[src/rtl/sobel_pkg.sv]
`default_nettype none
// sobel_pkg -- pixel format, default frame geometry and FSM encoding shared by reader and writer blocks.
// Revision 1.0
package sobel_pkg;

  localparam int PIX_W          = 8;
  localparam int DEF_IMG_WIDTH  = 192;
  localparam int DEF_IMG_HEIGHT = 251;
  localparam int DEF_PIX_COUNT  = DEF_IMG_WIDTH * DEF_IMG_HEIGHT;
  localparam int DEF_ADDR_W     = 16;
  localparam int ENTRY_W        = PIX_W + 2;

  typedef struct packed {
    logic [PIX_W-1:0] data;
    logic             eol;
    logic             eof;
  } pix_entry_t;

  typedef enum logic [1:0] {
    ST_IDLE  = 2'd0,
    ST_READ  = 2'd1,
    ST_DRAIN = 2'd2,
    ST_DONE  = 2'd3
  } rd_state_t;

  // Counter width that stays legal for a dimension of 1.
  function automatic int cnt_w(input int n);
    return (n > 1) ? $clog2(n) : 1;
  endfunction

endpackage
`default_nettype wire

[src/rtl/pixel_skid_fifo.sv]
`default_nettype none
// pixel_skid_fifo -- 2-entry FIFO of pixel+eol+eof; the head entry is a register driving the stream directly.
// Revision 1.0
module pixel_skid_fifo
  import sobel_pkg::*;
(
  input  logic       clka,
  input  logic       reset,
  input  logic       push,
  input  pix_entry_t din,
  input  logic       pop,
  output pix_entry_t dout,
  output logic       full,
  output logic       empty
);

  pix_entry_t head;
  pix_entry_t tail;
  logic [1:0] count;
  logic       do_pop;
  logic       do_push;

  assign empty   = (count == 2'd0);
  assign full    = (count == 2'd2);
  assign do_pop  = pop && !empty;
  assign do_push = push && (!full || do_pop);
  assign dout    = head;

  always_ff @(posedge clka or negedge reset) begin
    if (!reset) begin
      head  <= '0;
      tail  <= '0;
      count <= 2'd0;
    end else begin
      case ({do_push, do_pop})
        2'b10: begin
          if (empty) head <= din;
          else       tail <= din;
          count <= count + 2'd1;
        end
        2'b01: begin
          head  <= tail;
          count <= count - 2'd1;
        end
        2'b11: begin
          // Same occupancy; the queue just advances by one.
          if (count == 2'd1) begin
            head <= din;
          end else begin
            head <= tail;
            tail <= din;
          end
        end
        default: ;
      endcase
    end
  end

endmodule
`default_nettype wire

[src/rtl/output_bram_reader.sv]
`default_nettype none
// output_bram_reader -- reads one frame from a BRAM port in raster order and streams it with eol/eof tags.
// Revision 1.0
module output_bram_reader
  import sobel_pkg::*;
#(
  parameter int IMG_WIDTH  = DEF_IMG_WIDTH,
  parameter int IMG_HEIGHT = DEF_IMG_HEIGHT,
  parameter int ADDR_W     = DEF_ADDR_W
) (
  input  logic              clka,
  input  logic              reset,
  input  logic              start,
  output logic              busy,
  output logic              done_rd,
  output logic              ena_rd,
  output logic [ADDR_W-1:0] addra_rd,
  input  logic [PIX_W-1:0]  douta_rd,
  output logic [PIX_W-1:0]  m_data,
  output logic              m_valid,
  input  logic              m_ready,
  output logic              m_eol,
  output logic              m_eof
);

  localparam int                XW     = cnt_w(IMG_WIDTH);
  localparam int                YW     = cnt_w(IMG_HEIGHT);
  localparam logic [XW-1:0]     X_LAST = XW'(IMG_WIDTH - 1);
  localparam logic [YW-1:0]     Y_LAST = YW'(IMG_HEIGHT - 1);
  localparam logic [ADDR_W-1:0] A_LAST = ADDR_W'(IMG_WIDTH * IMG_HEIGHT - 1);

  rd_state_t  state;
  logic [XW-1:0] x;
  logic [YW-1:0] y;
  logic       pend;
  logic       pend_eol;
  logic       pend_eof;
  logic       fifo_full;
  logic       fifo_empty;
  logic       pop;
  logic [1:0] occ;
  logic [1:0] committed;
  pix_entry_t push_entry;
  pix_entry_t head;

  assign m_valid = !fifo_empty;
  assign pop     = m_valid && m_ready;
  assign occ     = fifo_full ? 2'd2 : (fifo_empty ? 2'd0 : 2'd1);

  // A pixel presented with m_ready high is certain to leave at the coming edge,
  // so its slot counts as free; this keeps one read per cycle under full flow.
  assign committed = occ + {1'b0, pend} - {1'b0, pop};
  assign ena_rd    = (state == ST_READ) && (committed < 2'd2);

  assign push_entry = '{data: douta_rd, eol: pend_eol, eof: pend_eof};
  assign m_data     = head.data;
  assign m_eol      = head.eol;
  assign m_eof      = head.eof;

  pixel_skid_fifo u_fifo (
    .clka  (clka),
    .reset (reset),
    .push  (pend),
    .din   (push_entry),
    .pop   (pop),
    .dout  (head),
    .full  (fifo_full),
    .empty (fifo_empty)
  );

  always_ff @(posedge clka or negedge reset) begin
    if (!reset) begin
      state    <= ST_IDLE;
      busy     <= 1'b0;
      done_rd  <= 1'b0;
      addra_rd <= '0;
      x        <= '0;
      y        <= '0;
      pend     <= 1'b0;
      pend_eol <= 1'b0;
      pend_eof <= 1'b0;
    end else begin
      done_rd <= 1'b0;
      pend    <= ena_rd;
      if (ena_rd) begin
        pend_eol <= (x == X_LAST);
        pend_eof <= (x == X_LAST) && (y == Y_LAST);
      end
      case (state)
        ST_IDLE: begin
          if (start) begin
            state    <= ST_READ;
            busy     <= 1'b1;
            addra_rd <= '0;
            x        <= '0;
            y        <= '0;
          end
        end
        ST_READ: begin
          if (ena_rd) begin
            if (addra_rd == A_LAST) state    <= ST_DRAIN;
            else                    addra_rd <= addra_rd + ADDR_W'(1);
            if (x == X_LAST) begin
              x <= '0;
              y <= y + YW'(1);
            end else begin
              x <= x + XW'(1);
            end
          end
        end
        ST_DRAIN: begin
          if (pop && head.eof) begin
            state   <= ST_DONE;
            busy    <= 1'b0;
            done_rd <= 1'b1;
          end
        end
        ST_DONE: begin
          state    <= ST_IDLE;
          addra_rd <= '0;
        end
        default: state <= ST_IDLE;
      endcase
    end
  end

endmodule
`default_nettype wire

[config.mk]
export PLATFORM = ihp-sg13g2
export DESIGN_NAME = output_bram_reader
export DESIGN_NICKNAME = d
export VERILOG_FILES = /design/src/rtl/sobel_pkg.sv /design/src/rtl/pixel_skid_fifo.sv /design/src/rtl/output_bram_reader.sv
export SDC_FILE = /design/constraint.sdc
export NUM_CORES = 1
export LEC_CHECK = 0
export ABC_AREA = 1
export BUFFER_PORTS_ARGS = -buffer_cell sg13g2_buf_2
export CAP_MARGIN = 10
export CORE_MARGIN = 22
export CORE_UTILIZATION = 55
export CTS_BUF_LIST = sg13g2_buf_2
export CTS_CLUSTER_DIAMETER = 100
export DETAILED_ROUTE_END_ITERATION = 10
export MAX_ROUTING_LAYER = Metal4
export PLACE_DENSITY = 0.79
export RECOVER_POWER = 25
export SYNTH_ARGS = -nofsm -noshare
export SYNTH_HDL_FRONTEND = slang
export SYNTH_SLANG_ARGS = --single-unit
[constraint.sdc]
create_clock -name clka -period 3.5 [get_ports clka]
set_input_delay 0.875 -clock clka [delete_from_list [all_inputs] [get_ports clka]]
set_output_delay 0.875 -clock clka [all_outputs]
set_load 0.03 [all_outputs]
==> run summary <==
Outcome - finished, violations left
Violated checks - max-fanout violations
WL per Instance - 21.0 um
Power, Total - 0.00222 W
Metal2 wire length - 4.83 mm
Worst-path cell chain - buf_1 -> nor2_1 -> o21ai_1 -> nand2_1 -> inv_1 -> buf_2
Max-fanout violation count - 1
Metal3 WL post-DR - 3.91 mm
Clock slew at reported path FFs - 0.05 ns
Fin. max-slew vios - 0
Rows - 25
Critical Path Source Type - primary input
Die Y - 142 um
YS warnings - 1
Power density over cell area - 375 nW/um2
Final-stage net count - 436
Capturing point of the worst reg2reg path - addra_rd[10]$_DFFE_PN0P_
Clock Latency Late Sink - 0.32 ns
Mapped Cells - 352
Area of the multi-input gates - 1850 um2
CTS Root Cell - buf_2
Clock Sinks - 61
Routed wire length - 8.91 mm
RSZ-0062 raised after global routing - false
Pin count of the biggest net entering global routing - 17
Total CTS buffers - 17
CTS tree - done
Hold path startpoint - y[5]$_DFFE_PN0P_
Metal4 WL - 174 um
Htree depth - 4
Post-synth top area cell - dfrbpq_1
Synth Cell Area - 5310 um2
Max stage delay on crit path - 0.16 ns
Hold Crit Class - reg2reg
FF-to-FF Start - addra_rd[2]$_DFFE_PN0P_
DRT Pass-1 Iters - 4
Fmax - 418 MHz
DR iter-0 viols - 118
Global placer's final weighted congestion - 0.630
#FFs+latches synth - 61
Leakage power - 231 nW
Crit path max fanout - 4
Sequential-to-total area share from yosys stat - 56.3%
Tightest Pin Transition - 0.381 ns
Total GRT Usage - 8.85%
Hold Path End - y[5]$_DFFE_PN0P_
Unique masters post-synth - 27
Synth Area per Inst - 15.1 um2
Residual DRC - 0
Min Tclk post-route - 2.39 ns
Core region area - 9250 um2
Top routing layer used - Metal4
Max_cap viols - 0
Antenna Cells - 0
Crit Path Category - in2out
Remaining Overflow, GRT - 0
Initial antenna violation count - 0
PortBufs - 41
Final setup fails - 0
Slew headroom - 84.8%
Post-synth top area share - 56.3%
IO Count - 42
Register area - 2990 um2
Tapcells - 0
Worst R2R Path Depth - 11
Clock buffer depth - 2
Synthesis-to-layout area growth - 11.4%
Post-DP HPWL - 6.93 mm
Post-cts sizing count - 0
Final ANT Viol Nets - 0
Die Footprint - 20200 um2
Hold Vio Cnt, Final - 0
Routed vias/inst - 5.73
Arrival @ worst endpoint - 1.52 ns
Critical Path RT - 2.62 ns
Setup TNS - 0 ns
Final Cycle Share - 68.3%
CP Capture Type - output pin
Vias - 2434
First-pass GRT wire length - 14.3 mm
DIE WIDTH - 142 um
Number of fill cells - 493
VDD IR max - 2820 uV
Ranking of synthesized cells by area - dfrbpq_1 (56%), nor2_1 (7.8%), inv_1 (7.1%), o21ai_1 (6.8%), a21oi_1 (5.3%)
Setup Buffers After CTS - 0
Vias in the first global route - 2478
Crit path max-delay cell type - nand2_1
Worst Skew - 0.0120 ns
Hold buffer count at CTS - 0
Synth Net Count - 364
Share of cells above drive strength 1 - 15.8%
WHS Path Cells - 2
Reg2reg setup slack - 1.78 ns
Initial Utilization - 57.4%
[flip-flops by register name (all words and copies together), names as in the netlist]
register and cells:
addra_rd 16, u_fifo.dout 10, u_fifo.tail 10, x 8
y 8, state 2, u_fifo.count 2, busy 1
done_rd 1, pend 1, pend_eof 1, pend_eol 1
[worst max-delay path by stage]
| stage | slack (ns) | from | end | cells past startpoint |
|---|---|---|---|---|
| CTS | 1.14 | m_ready | ena_rd | 6 |
| detailed placement | 1.14 | m_ready | ena_rd | 6 |
| global placement | 1.19 | m_ready | ena_rd | 6 |
| finish | 1.11 | m_ready | ena_rd | 6 |
| global route | 1.01 | m_ready | ena_rd | 6 |
| floorplan | 1.37 | m_ready | ena_rd | 4 |
[through the flow]
stage          hold slack (ns)  cells  util, %  setup slack [ns]  area [um2]
6_report                 0.293    425     63.9              1.11        5920
5_1_grt                  0.314    425     63.9              1.01        5920
4_1_cts                  0.297    425     64.1              1.14        5930
3_5_place_dp             0.283    405     62.2              1.14        5760
3_3_place_gp             0.279    405     62.2              1.19        5760
2_1_floorplan            0.266    352        -              1.37        5310
[report_power, final]
part | internal [W] | switching [W]
Sequential | 0.00122 | 0.0000766
Combinational | 0.000212 | 0.000465
Clock | 0.0000964 | 0.000150
[placed cells by master, fill, tap and decap left out]
cell      Yosys  final
a21oi_1      31     31
a21oi_2       2      2
a221oi_1      1      1
a22oi_1       1      1
and2_1        1      1
buf_1         7     23
buf_2         1     56
dfrbpq_1     61     61
inv_1        69     72
inv_4         1      1
nand2_1      25     26
nand2_2       4      3
nand2b_1      3      3
nand3_1      15     15
nand3b_1      1      1
nand4_1       3      3
nor2_1       57     57
nor2_2        2      2
nor2b_1       7      7
nor3_1       10     10
nor3_2        3      3
nor4_1        3      3
o21ai_1      40     40
or3_1         1      1
xnor2_1       1      1
xor2_1        1      1
[cell type report]
class / count / area share, %
clock buffers: 17 / 2.61
repair buffers: 62 / 8.80
flip-flops and latches: 61 / 50.5
clock inverters: 3 / 0.276
multi-input cells: 212 / 31.3
inverters: 70 / 6.53
[metal layers]
| layer | GRT usage [%] | vias to the layer above |
|---|---|---|
| Metal1 | - | 1311 |
| Metal2 | 16.1 | 1074 |
| Metal3 | 10.1 | 49 |
| Metal4 | 0 | 0 |
| Metal5 | - | - |
[worst max-delay path, delay by kind of cell]
kind            cells  cell delay [ns]
compound gates      1             0.14
buf+inv             3             0.28
simple gates        2             0.21
[cell usage after synthesis]
library cell  count
buf_2             1
xor2_1            1
nor3_2            3
nor2_1           57
nand2b_1          3
o21ai_1          40
xnor2_1           1
a22oi_1           1
nand2_2           4
nor2b_1           7
dfrbpq_1         61
nand2_1          25
inv_4             1
nand3b_1          1
nor4_1            3
nor2_2            2
buf_1             7
a221oi_1          1
inv_1            69
or3_1             1
a21oi_2           2
a21oi_1          31
nand4_1           3
buf_8             1
and2_1            1
nor3_1           10
nand3_1          15
[cell families after synthesis]
group | Yosys count | share of synthesized area (%)
buf+inv | 79 | 8.85
simple gates | 135 | 21.2
xor+xnor | 2 | 0.546
flops | 61 | 56.3
compound gates | 75 | 13.1
Power figures use the tool's default switching activity.
